`src/rtl/decode_pkg.sv`:
```
// Shared decode definitions: opcodes, ALU operations, the control bundle and
// the instruction field layout used by decode_stage.
package decode_pkg;

    localparam int INSTR_W   = 32;
    localparam int OPCODE_W  = 5;
    localparam int OPCODE_HI = 31;
    localparam int OPCODE_LO = 27;
    localparam int RD_HI     = 26;
    localparam int IMM_W     = 16;
    localparam int IMM_HI    = 15;
    localparam int IMM_LO    = 0;

    typedef enum logic [OPCODE_W-1:0] {
        OP_LDM = 5'b00001,
        OP_STD = 5'b00010,
        OP_ADD = 5'b00011,
        OP_NOT = 5'b00100,
        OP_NOP = 5'b00101
    } opcode_e;

    typedef enum logic [2:0] {
        ALU_ADD = 3'b000,
        ALU_NOT = 3'b001,
        ALU_LDM = 3'b010,
        ALU_STD = 3'b011,
        ALU_NOP = 3'b100
    } alu_op_e;

    typedef struct packed {
        logic    reg_write;
        logic    mem_write;
        logic    mem_read;
        logic    alu_source;
        logic    mem_to_reg;
        alu_op_e alu_control;
        logic    illegal;
    } ctrl_t;

    localparam ctrl_t CTRL_NOP = '{
        reg_write:   1'b0,
        mem_write:   1'b0,
        mem_read:    1'b0,
        alu_source:  1'b0,
        mem_to_reg:  1'b0,
        alu_control: ALU_NOP,
        illegal:     1'b0
    };

    // Register fields (rd, rs1, rs2) sit back to back below the opcode.
    function automatic int field_hi(input int addr_w, input int index);
        return RD_HI - index * addr_w;
    endfunction

    function automatic ctrl_t decode_opcode(input opcode_e opcode);
        ctrl_t c;
        c = CTRL_NOP;
        case (opcode)
            OP_LDM: begin
                c.reg_write   = 1'b1;
                c.mem_read    = 1'b1;
                c.alu_source  = 1'b1;
                c.mem_to_reg  = 1'b1;
                c.alu_control = ALU_LDM;
            end
            OP_STD: begin
                c.mem_write   = 1'b1;
                c.alu_control = ALU_STD;
            end
            OP_ADD: begin
                c.reg_write   = 1'b1;
                c.alu_control = ALU_ADD;
            end
            OP_NOT: begin
                c.reg_write   = 1'b1;
                c.alu_control = ALU_NOT;
            end
            OP_NOP: begin
                c.alu_control = ALU_NOP;
            end
            default: begin
                c.illegal = 1'b1;
            end
        endcase
        return c;
    endfunction

endpackage

```
`src/rtl/regfile_bypass.sv`:
```
// Architectural register file: one synchronous write port and two combinational
// read ports that forward a same-cycle write to the reader.
module regfile_bypass #(
    parameter int  DATA_W    = 16,
    parameter int  REG_COUNT = 8,
    localparam int ADDR_W    = $clog2(REG_COUNT)
) (
    input  logic              clk,
    input  logic              reset,
    input  logic              wr_en,
    input  logic [ADDR_W-1:0] wr_addr,
    input  logic [DATA_W-1:0] wr_data,
    input  logic [ADDR_W-1:0] rd_addr1,
    output logic [DATA_W-1:0] rd_data1,
    input  logic [ADDR_W-1:0] rd_addr2,
    output logic [DATA_W-1:0] rd_data2
);

    logic [DATA_W-1:0] regs_reg [REG_COUNT];
    logic [ADDR_W-1:0] raddr [2];
    logic [DATA_W-1:0] rdata [2];

    always_ff @(posedge clk or negedge reset) begin
        if (!reset) begin
            for (int i = 0; i < REG_COUNT; i++) begin
                regs_reg[i] <= '0;
            end
        end else if (wr_en) begin
            regs_reg[wr_addr] <= wr_data;
        end
    end

    assign raddr[0] = rd_addr1;
    assign raddr[1] = rd_addr2;

    for (genvar gi = 0; gi < 2; gi++) begin : g_read
        assign rdata[gi] = (wr_en && wr_addr == raddr[gi]) ? wr_data : regs_reg[raddr[gi]];
    end

    assign rd_data1 = rdata[0];
    assign rd_data2 = rdata[1];

endmodule

```
`src/rtl/decode_stage.sv`:
```
// Decode pipeline stage: register read with bypass, opcode decode, load-use
// scoreboard and a registered ID/EX slot with valid/ready handshakes.
module decode_stage
    import decode_pkg::*;
#(
    parameter int  DATA_W    = 16,
    parameter int  REG_COUNT = 8,
    localparam int ADDR_W    = $clog2(REG_COUNT)
) (
    input  logic              clk,
    input  logic              reset,
    input  logic              in_valid,
    output logic              in_ready,
    input  logic [31:0]       instr,
    output logic              out_valid,
    input  logic              out_ready,
    input  logic              flush,
    input  logic              wb_en,
    input  logic [ADDR_W-1:0] wb_addr,
    input  logic [DATA_W-1:0] wb_data,
    input  logic              wb_is_load,
    output logic              REG_Write,
    output logic              MEM_Write,
    output logic              MEM_Read,
    output logic              ALU_Source,
    output logic              MEM_to_REG,
    output logic [2:0]        ALU_Control,
    output logic [ADDR_W-1:0] rd_addr,
    output logic [DATA_W-1:0] read_data1,
    output logic [DATA_W-1:0] read_data2,
    output logic [DATA_W-1:0] imm,
    output logic              illegal
);

    localparam int RS1_HI = field_hi(ADDR_W, 1);
    localparam int RS2_HI = field_hi(ADDR_W, 2);

    logic [ADDR_W-1:0]       rd_field;
    logic [ADDR_W-1:0]       rs1_field;
    logic [ADDR_W-1:0]       rs2_field;
    logic signed [IMM_W-1:0] imm_field;
    logic [DATA_W-1:0]       imm_ext;
    logic [DATA_W-1:0]       rs1_data;
    logic [DATA_W-1:0]       rs2_data;
    ctrl_t                   ctrl_dec;
    logic                    unused_instr;

    logic                    out_valid_reg;
    ctrl_t                   ctrl_reg;
    logic [ADDR_W-1:0]       rd_addr_reg;
    logic [DATA_W-1:0]       read_data1_reg;
    logic [DATA_W-1:0]       read_data2_reg;
    logic [DATA_W-1:0]       imm_reg;

    logic [REG_COUNT-1:0]    busy_reg;
    logic [REG_COUNT-1:0]    busy_next;
    logic                    ldm_in_idex_hit;
    logic                    stall;
    logic                    accept;
    logic                    ldm_leaving;

    assign rd_field     = instr[RD_HI -: ADDR_W];
    assign rs1_field    = instr[RS1_HI -: ADDR_W];
    assign rs2_field    = instr[RS2_HI -: ADDR_W];
    assign imm_field    = instr[IMM_HI:IMM_LO];
    assign imm_ext      = DATA_W'(imm_field);
    assign unused_instr = ^instr;

    assign ctrl_dec = decode_opcode(opcode_e'(instr[OPCODE_HI:OPCODE_LO]));

    regfile_bypass #(
        .DATA_W    (DATA_W),
        .REG_COUNT (REG_COUNT)
    ) u_regfile (
        .clk      (clk),
        .reset    (reset),
        .wr_en    (wb_en),
        .wr_addr  (wb_addr),
        .wr_data  (wb_data),
        .rd_addr1 (rs1_field),
        .rd_data1 (rs1_data),
        .rd_addr2 (rs2_field),
        .rd_data2 (rs2_data)
    );

    // A load still sitting in ID/EX has not set its busy bit yet, so match it directly.
    assign ldm_in_idex_hit = out_valid_reg && ctrl_reg.mem_read &&
                             (rs1_field == rd_addr_reg || rs2_field == rd_addr_reg);
    assign stall    = in_valid && (busy_reg[rs1_field] || busy_reg[rs2_field] || ldm_in_idex_hit);
    assign in_ready = reset && !flush && !stall && (!out_valid_reg || out_ready);
    assign accept   = in_valid && in_ready;

    assign ldm_leaving = out_valid_reg && out_ready && ctrl_reg.mem_read;

    // Set is applied after clear so a load leaving decode wins over a same-register completion.
    always_comb begin
        busy_next = busy_reg;
        if (wb_en && wb_is_load) begin
            busy_next[wb_addr] = 1'b0;
        end
        if (ldm_leaving) begin
            busy_next[rd_addr_reg] = 1'b1;
        end
    end

    always_ff @(posedge clk or negedge reset) begin
        if (!reset) begin
            busy_reg <= '0;
        end else begin
            busy_reg <= busy_next;
        end
    end

    always_ff @(posedge clk or negedge reset) begin
        if (!reset) begin
            out_valid_reg  <= 1'b0;
            ctrl_reg       <= '0;
            rd_addr_reg    <= '0;
            read_data1_reg <= '0;
            read_data2_reg <= '0;
            imm_reg        <= '0;
        end else if (flush) begin
            out_valid_reg  <= 1'b0;
        end else if (accept) begin
            out_valid_reg  <= 1'b1;
            ctrl_reg       <= ctrl_dec;
            rd_addr_reg    <= rd_field;
            read_data1_reg <= rs1_data;
            read_data2_reg <= rs2_data;
            imm_reg        <= imm_ext;
        end else if (out_ready) begin
            out_valid_reg  <= 1'b0;
        end
    end

    assign out_valid   = out_valid_reg;
    assign REG_Write   = ctrl_reg.reg_write;
    assign MEM_Write   = ctrl_reg.mem_write;
    assign MEM_Read    = ctrl_reg.mem_read;
    assign ALU_Source  = ctrl_reg.alu_source;
    assign MEM_to_REG  = ctrl_reg.mem_to_reg;
    assign ALU_Control = ctrl_reg.alu_control;
    assign illegal     = ctrl_reg.illegal;
    assign rd_addr     = rd_addr_reg;
    assign read_data1  = read_data1_reg;
    assign read_data2  = read_data2_reg;
    assign imm         = imm_reg;

endmodule

```
`config.mk`:
```
export PLATFORM = asap7
export DESIGN_NAME = decode_stage
export DESIGN_NICKNAME = d
export VERILOG_FILES = /design/src/rtl/decode_pkg.sv /design/src/rtl/regfile_bypass.sv /design/src/rtl/decode_stage.sv
export SDC_FILE = /design/constraint.sdc
export NUM_CORES = 1
export LEC_CHECK = 0
export BUFFER_PORTS_ARGS = -buffer_cell BUFx2_ASAP7_75t_R
export CAP_MARGIN = 20
export CORE_ASPECT_RATIO = 1.4
export CORE_MARGIN = 1
export CORE_UTILIZATION = 45
export CORNER = BC
export DETAILED_ROUTE_END_ITERATION = 6
export GPL_ROUTABILITY_DRIVEN = 1
export PLACE_DENSITY = 0.67
export SETUP_SLACK_MARGIN = 15.0
export SLEW_MARGIN = 10
export SYNTH_ARGS = -nofsm -noshare
export SYNTH_HDL_FRONTEND = slang
export SYNTH_SLANG_ARGS = --single-unit
```
`constraint.sdc`:
```
# times in ps, capacitances in fF
create_clock -name clk -period 260 [get_ports clk]
set_clock_uncertainty 5 [all_clocks]
set_input_delay 26 -clock clk [delete_from_list [all_inputs] [get_ports clk]]
set_output_delay 26 -clock clk [all_outputs]
set_load 2 [all_outputs]
```
==> results.yml, run 1 <==
run_status:
  status: "finished with violations"
  violations: "negative setup slack"
setup_path:
  path_class: "reg -> out"
  worstSetupEndpointType: "output pin"
  r2r_start: "rd_addr[0]"
  reg2reg_to: "read_data2[8]"
  worstPathMaxFanout: 3
  start_kind: "flop"
  regToRegSetupSlack_ps: 4
  arrival_ps: 247
  r2r_cells: 9
  required_ps: 229
logic_synthesis:
  synth_seq_cells: 195
  synth.top_cell.area_share: 0.439
  syn_area_um2: 168
  synth-warning-count: 1
  synth_comb_area_leader: "compound AO/OA/AOI/OAI gates"
  synth_area_leader_cell: "DFFASRHQNx1"
  ys_seq_area_frac: 0.439
  synthSimpleGateAreaFrac: 0.203
  yosys-top-cells-area: "DFFASRHQNx1 (44%), OA211x2 (9.5%), NAND2x1 (9.2%)"
  ys_types: 29
  avgSynthCellArea_um2: 0.135
  synthXorXnorAreaFrac: 0.0124
  synthAdderAreaFrac: 0
  synth_compound_area_frac: 0.254
  synthCells: 1246
min_path:
  hold_end: "u_regfile.regs_reg[114]"
  min-delay-path-class: "in -> reg"
  min_from: "wb_data[2]"
  min_path_cells: 3
flow_run:
  max-cap-violations: 0
timing:
  post-route-period-util: 1.07
  post-route-min-period_ps: 278
  layout_setup_ws_ps: -17.7
  worstMarginPinSlew_ps: 279
  fmax_ghz: 3.60
  setup_violations: 1
  maxSlewViolCount: 0
  rsz0062_at_grt: "yes"
  relSlewSlack: 0.127
  hold_viol: 0
  setup_tns_ps: -17.7
placement:
  portBuffers: 117
  hpwl_um: 2610
  placed_cell_area_um2: 186
  place_congestion: 0.562
global_route:
  grt-ovfl-total: 0
  grt_max_degree: 117
  grt_pass1_wl_um: 6250
  track_usage: 0.108
  grt_pass1_vias: 11669
routing:
  initialDrtViolationCount: 322
  ant_nets: 0
  vias: 12856
  routedWlPerCell_um: 2.32
  drc_errors: 0
  routed_via_density: 7.24
  routed_wl_um: 4110
  firstDrtPassIters: 4
die:
  start_util: 0.455
  die_w_um: 18.4
  fp.dieArea_um2: 457
  num_rows: 84
  die_h_um: 24.9
  ios: 120
  core_um2: 370
clock_network:
  clk_pin_slew_ps: 12
  clock-sinks: 195
  tritoncts: "done"
  clockRootBuffer: "BUFx8"
  cts_htree_levels: 4
  cts.path.max_buffers: 2
  clk_latency_ps: 66
  cts-buffers-inserted: 17
final_layout:
  design_area_um2: 201
  area_growth_pct: 19.2
  antenna_cells: 0
  fin_nets: 1653
  fill_cells: 2026
  drive_gt1_frac: 0.332
  largest_reg_flops: 128
power:
  power_leakage_nw: 105
  ir_worst_vdd_uv: 10700
  p_per_area_nw_per_um2: 20500
-- metrics by stage --
stage / std cells / total power [W] / hold slack, ps / util / setup slack (ps)
6_report: 1776 / 0.00412 / 1.89 / 0.543 / -17.7
5_1_grt: 1776 / 0.00425 / 0.691 / 0.543 / -22.9
4_1_cts: 1774 / 0.00413 / 0.110 / 0.541 / -18.4
3_5_place_dp: 1651 / 0.00291 / 33.2 / 0.502 / 22.3
2_1_floorplan: 1440 / 0.00263 / 4.10 / - / 24.8
3_3_place_gp: 1651 / 0.00290 / 33.1 / 0.502 / 22.6
-- cells in the final DEF, fill, tap and decap left out, drive strengths merged, types with 35 or more instances in the layout --
master     netlist  layout
INV            144     151
TIEHI            1     195
DFFASRHQN      195     195
OA211          137     137
OAI21           36      36
BUF            116     275
AO21            99      99
AOI21           35      35
NOR2           103     103
OA21            89      89
NAND2          178     178
-- worst max-delay path by stage --
stage	end	slack, ps	depth (start not counted)	from
4_1_cts	in_ready	-18	7	rd_addr[1]
6_report	in_ready	-18	7	rd_addr[1]
3_3_place_gp	read_data2[9]	23	9	instr[21]
2_1_floorplan	in_ready	25	8	rd_addr[0]
5_1_grt	in_ready	-23	7	rd_addr[1]
3_5_place_dp	read_data2[8]	22	9	instr[21]
-- kinds of logic after synthesis --
family                 after synthesis
AO/OA/AOI/OAI                      403
AND/OR/NAND/NOR                    374
buffers and inverters              260
flip-flops                         195
XOR/XNOR                            13
other                                1
-- final cells by class --
cell class	instances	area (um^2)	share of cell area
Inverter	144	6.31	0.0314
Sequential cell	195	73.9	0.368
Clock buffer	23	6.27	0.0312
Tap cell	168	4.90	0.0244
Timing Repair Buffer	252	20.6	0.103
Multi-Input combinational cell	790	79.0	0.394
Clock inverter	9	1.24	0.00617
Tie cell	195	8.53	0.0425
-- metal layers --
layer  routed length (um)  track usage  vias to the layer above
M7                     10      0.00270                        -
M6                      1     0.000137                        5
M5                    103       0.0280                        4
M4                    368       0.0210                       97
M3                   2170        0.234                      803
M2                   1460        0.239                     7235
M1                      -            -                     4712
-- cell usage after synthesis, drive strengths merged --
cell type and n:
DFFASRHQN 195, NAND2 178, INV 144, OA211 137, BUF 116, NOR2 103, AO21 99, OA21 89
OAI21 36, AOI21 35, OR5 33, OR3 32, XOR2 10, OR4 9, AO32 7, AND4 6
AND2 4, AND3 4, OR2 3, XNOR2 3, NOR3 2, TIEHI 1
-- critical path: stages (launching register included) --
cell and delay [ps]:
DFFASRHQNx1 51, XOR2x2 25, AND4x1 12, OR2x2 16
OR5x2 33, AO21x1 19, AOI21x1 9, BUFx3 14
-- power breakdown --
group	switching [W]	internal, W
sequential	0.000229	0.00138
combinational	0.000641	0.000683
clock	0.000480	0.000705
-- repair_timing --
item / 4_1_cts / 5_1_grt
hold buffers: 90 / 1
gates cloned: 0 / 1
resized for setup: 2 / 15
endpoints found under the setup margin: 1 / 42
pin swaps: 8 / 4
setup buffers: 1 / 0
hold endpoints to repair: 221 / 2
(Power assumes the default switching activity.)
==> run 2: changes to the inputs <==
Settings changed: CORE_UTILIZATION 45 to 60, PLACE_DENSITY 0.67 to 0.84, SLEW_MARGIN 10 to 20.
==> run 2 against run 1 <==
Effect of this change:
- largest power group unchanged
- the run still ends with negative setup slack unresolved
- wire length down 7.8%
- maximum frequency up 0.27%
- largest cell class unchanged
- global-route usage up 2.2 points
- die area down 23%
==> results.yml, run 2 (same netlist as run 1, synthesis figures left out) <==
run_status:
  status: "finished with violations"
  violations: "negative setup slack"
timing:
  layout_setup_ws_ps: -16.9
  post-route-min-period_ps: 277
  post-route-period-util: 1.07
  worstMarginPinSlew_ps: 173
  fmax_ghz: 3.61
  maxSlewViolCount: 0
  rsz0062_at_grt: "yes"
  relSlewSlack: 0.460
  hold_viol: 0
  setup_violations: 1
setup_path:
  worstPathCellList: "XOR2x2 -> AND4x1 -> OR2x2 -> OR5x2 -> AO21x1 -> AOI21x1 -> BUFx3"
  cpMaxStageDelayCell: "DFFASRHQNx1"
  cp_top_family: "simple AND/OR/NAND/NOR gates"
  start_kind: "flop"
  r2r_cells: 8
  regToRegSetupSlack_ps: 12
  path_buf_inv: 1
  critPathMaxStageDelay_ps: 53
  worstSetupEndpointType: "output pin"
  r2r_start: "rd_addr[2]"
  path_class: "reg -> out"
  cp_num_cells: 7
  worstPathMaxFanout: 4
  arrival_ps: 246
  reg2reg_to: "read_data2[10]"
  required_ps: 229
final_layout:
  drive_gt1_frac: 0.329
  largest_reg_flops: 128
  design_area_um2: 196
  fill_cells: 1326
  postLayoutCoreUtil: 0.707
  area_growth_pct: 16.6
  fin_cells: 1746
  final_common_cell: "BUFx2"
  fin_nets: 1645
  layout_common_cells: "BUFx2 (204), DFFASRHQNx1 (195), TIEHIx1 (195), NAND2x1 (178), INVx1 (143)"
  antenna_cells: 0
die:
  core_um2: 278
  ios: 120
  die_w_um: 16.2
  fp.dieArea_um2: 353
  die_h_um: 21.8
  start_util: 0.606
  num_rows: 73
placement:
  placed_cells: 1622
  place_congestion: 0.567
  hpwl_um: 2370
  placed_cell_area_um2: 184
  portBuffers: 117
clock_network:
  cts.path.max_buffers: 2
  tritoncts: "done"
  clk_latency_ps: 65
  cts_htree_levels: 4
  clock-sinks: 195
  clockRootBuffer: "BUFx4"
  cts-buffers-inserted: 17
  clk_pin_slew_ps: 14
min_path:
  min_path_cells: 5
  hold_end: "REG_Write"
  min-delay-path-class: "in -> reg"
  min_from: "instr[31]"
routing:
  routedWlPerCell_um: 2.17
  ant_nets: 0
  routed_via_density: 7.29
  vias: 12734
  initialDrtViolationCount: 281
  routed_wl_um: 3790
  drc_errors: 0
  firstDrtPassIters: 4
power:
  power.total_w: 0.00384
  p_per_area_nw_per_um2: 19500
  power_leakage_nw: 101
  ir_worst_vdd_uv: 6390
global_route:
  grt_pass1_vias: 11476
  grt-ovfl-total: 0
  grt_pass1_wl_um: 5890
  grt_max_degree: 138
  track_usage: 0.130
flow_run:
  max-cap-violations: 0
[run 2: final cells by class]
| cell class | count | area (um^2) | share of cell area |
|---|---|---|---|
| Tap cell | 146 | 4.26 | 0.0217 |
| Clock buffer | 23 | 4.37 | 0.0223 |
| Multi-Input combinational cell | 790 | 79.0 | 0.402 |
| Inverter | 144 | 6.31 | 0.0321 |
| Timing Repair Buffer | 244 | 19.2 | 0.0977 |
| Sequential cell | 195 | 73.9 | 0.376 |
| Tie cell | 195 | 8.53 | 0.0434 |
| Clock inverter | 9 | 0.802 | 0.00408 |
[run 2: how the worst max path moves through the flow]
stage                end  slack [ps]  startpoint
2_1_floorplan   in_ready          25  rd_addr[0]
3_3_place_gp   REG_Write          25  rd_addr[2]
3_5_place_dp   MEM_Write          23  rd_addr[2]
4_1_cts         in_ready         -20  rd_addr[2]
5_1_grt         in_ready         -26  rd_addr[2]
6_report        in_ready         -17  rd_addr[2]
[run 2: timing repair]
action,4_1_cts,5_1_grt
endpoints found under the hold margin,207,33
hold buffers,87,3
resized for setup,2,4
endpoints found under the setup margin,1,38
setup buffers,1,0
pin swaps,7,6
[run 2: worst min-delay path: stages]
cell     delay [ps]
BUFx2            10
OR2x2            17
AO21x1           13
OR3x1            12
OAI21x1           5
[run 2: routing by layer]
| metal | vias to the layer above | global-route usage | routed length, um |
|---|---|---|---|
| M1 | 4696 | - | - |
| M2 | 7003 | 0.289 | 1190 |
| M3 | 958 | 0.287 | 2030 |
| M4 | 77 | 0.0247 | 497 |
| M5 | 0 | 0.0290 | 75 |
| M6 | 0 | 0 | 0 |
| M7 | - | 0 | 0 |
[run 2: per-stage QoR]
step,setup TNS (ps),setup slack (ps),hold slack (ps)
floorplan,0,24.8,4.10
global placement,0,25.4,33.1
detailed placement,0,23.4,34.1
CTS,-19.7,-19.7,0.264
global route,-26.1,-26.1,1.26
finish,-16.9,-16.9,2.52
[run 2: power by group]
group          total, W  switching [W]  internal, W
registers       0.00161       0.000231      0.00138
logic           0.00132       0.000643     0.000677
clock network  0.000906       0.000422     0.000484
total           0.00384        0.00130      0.00254
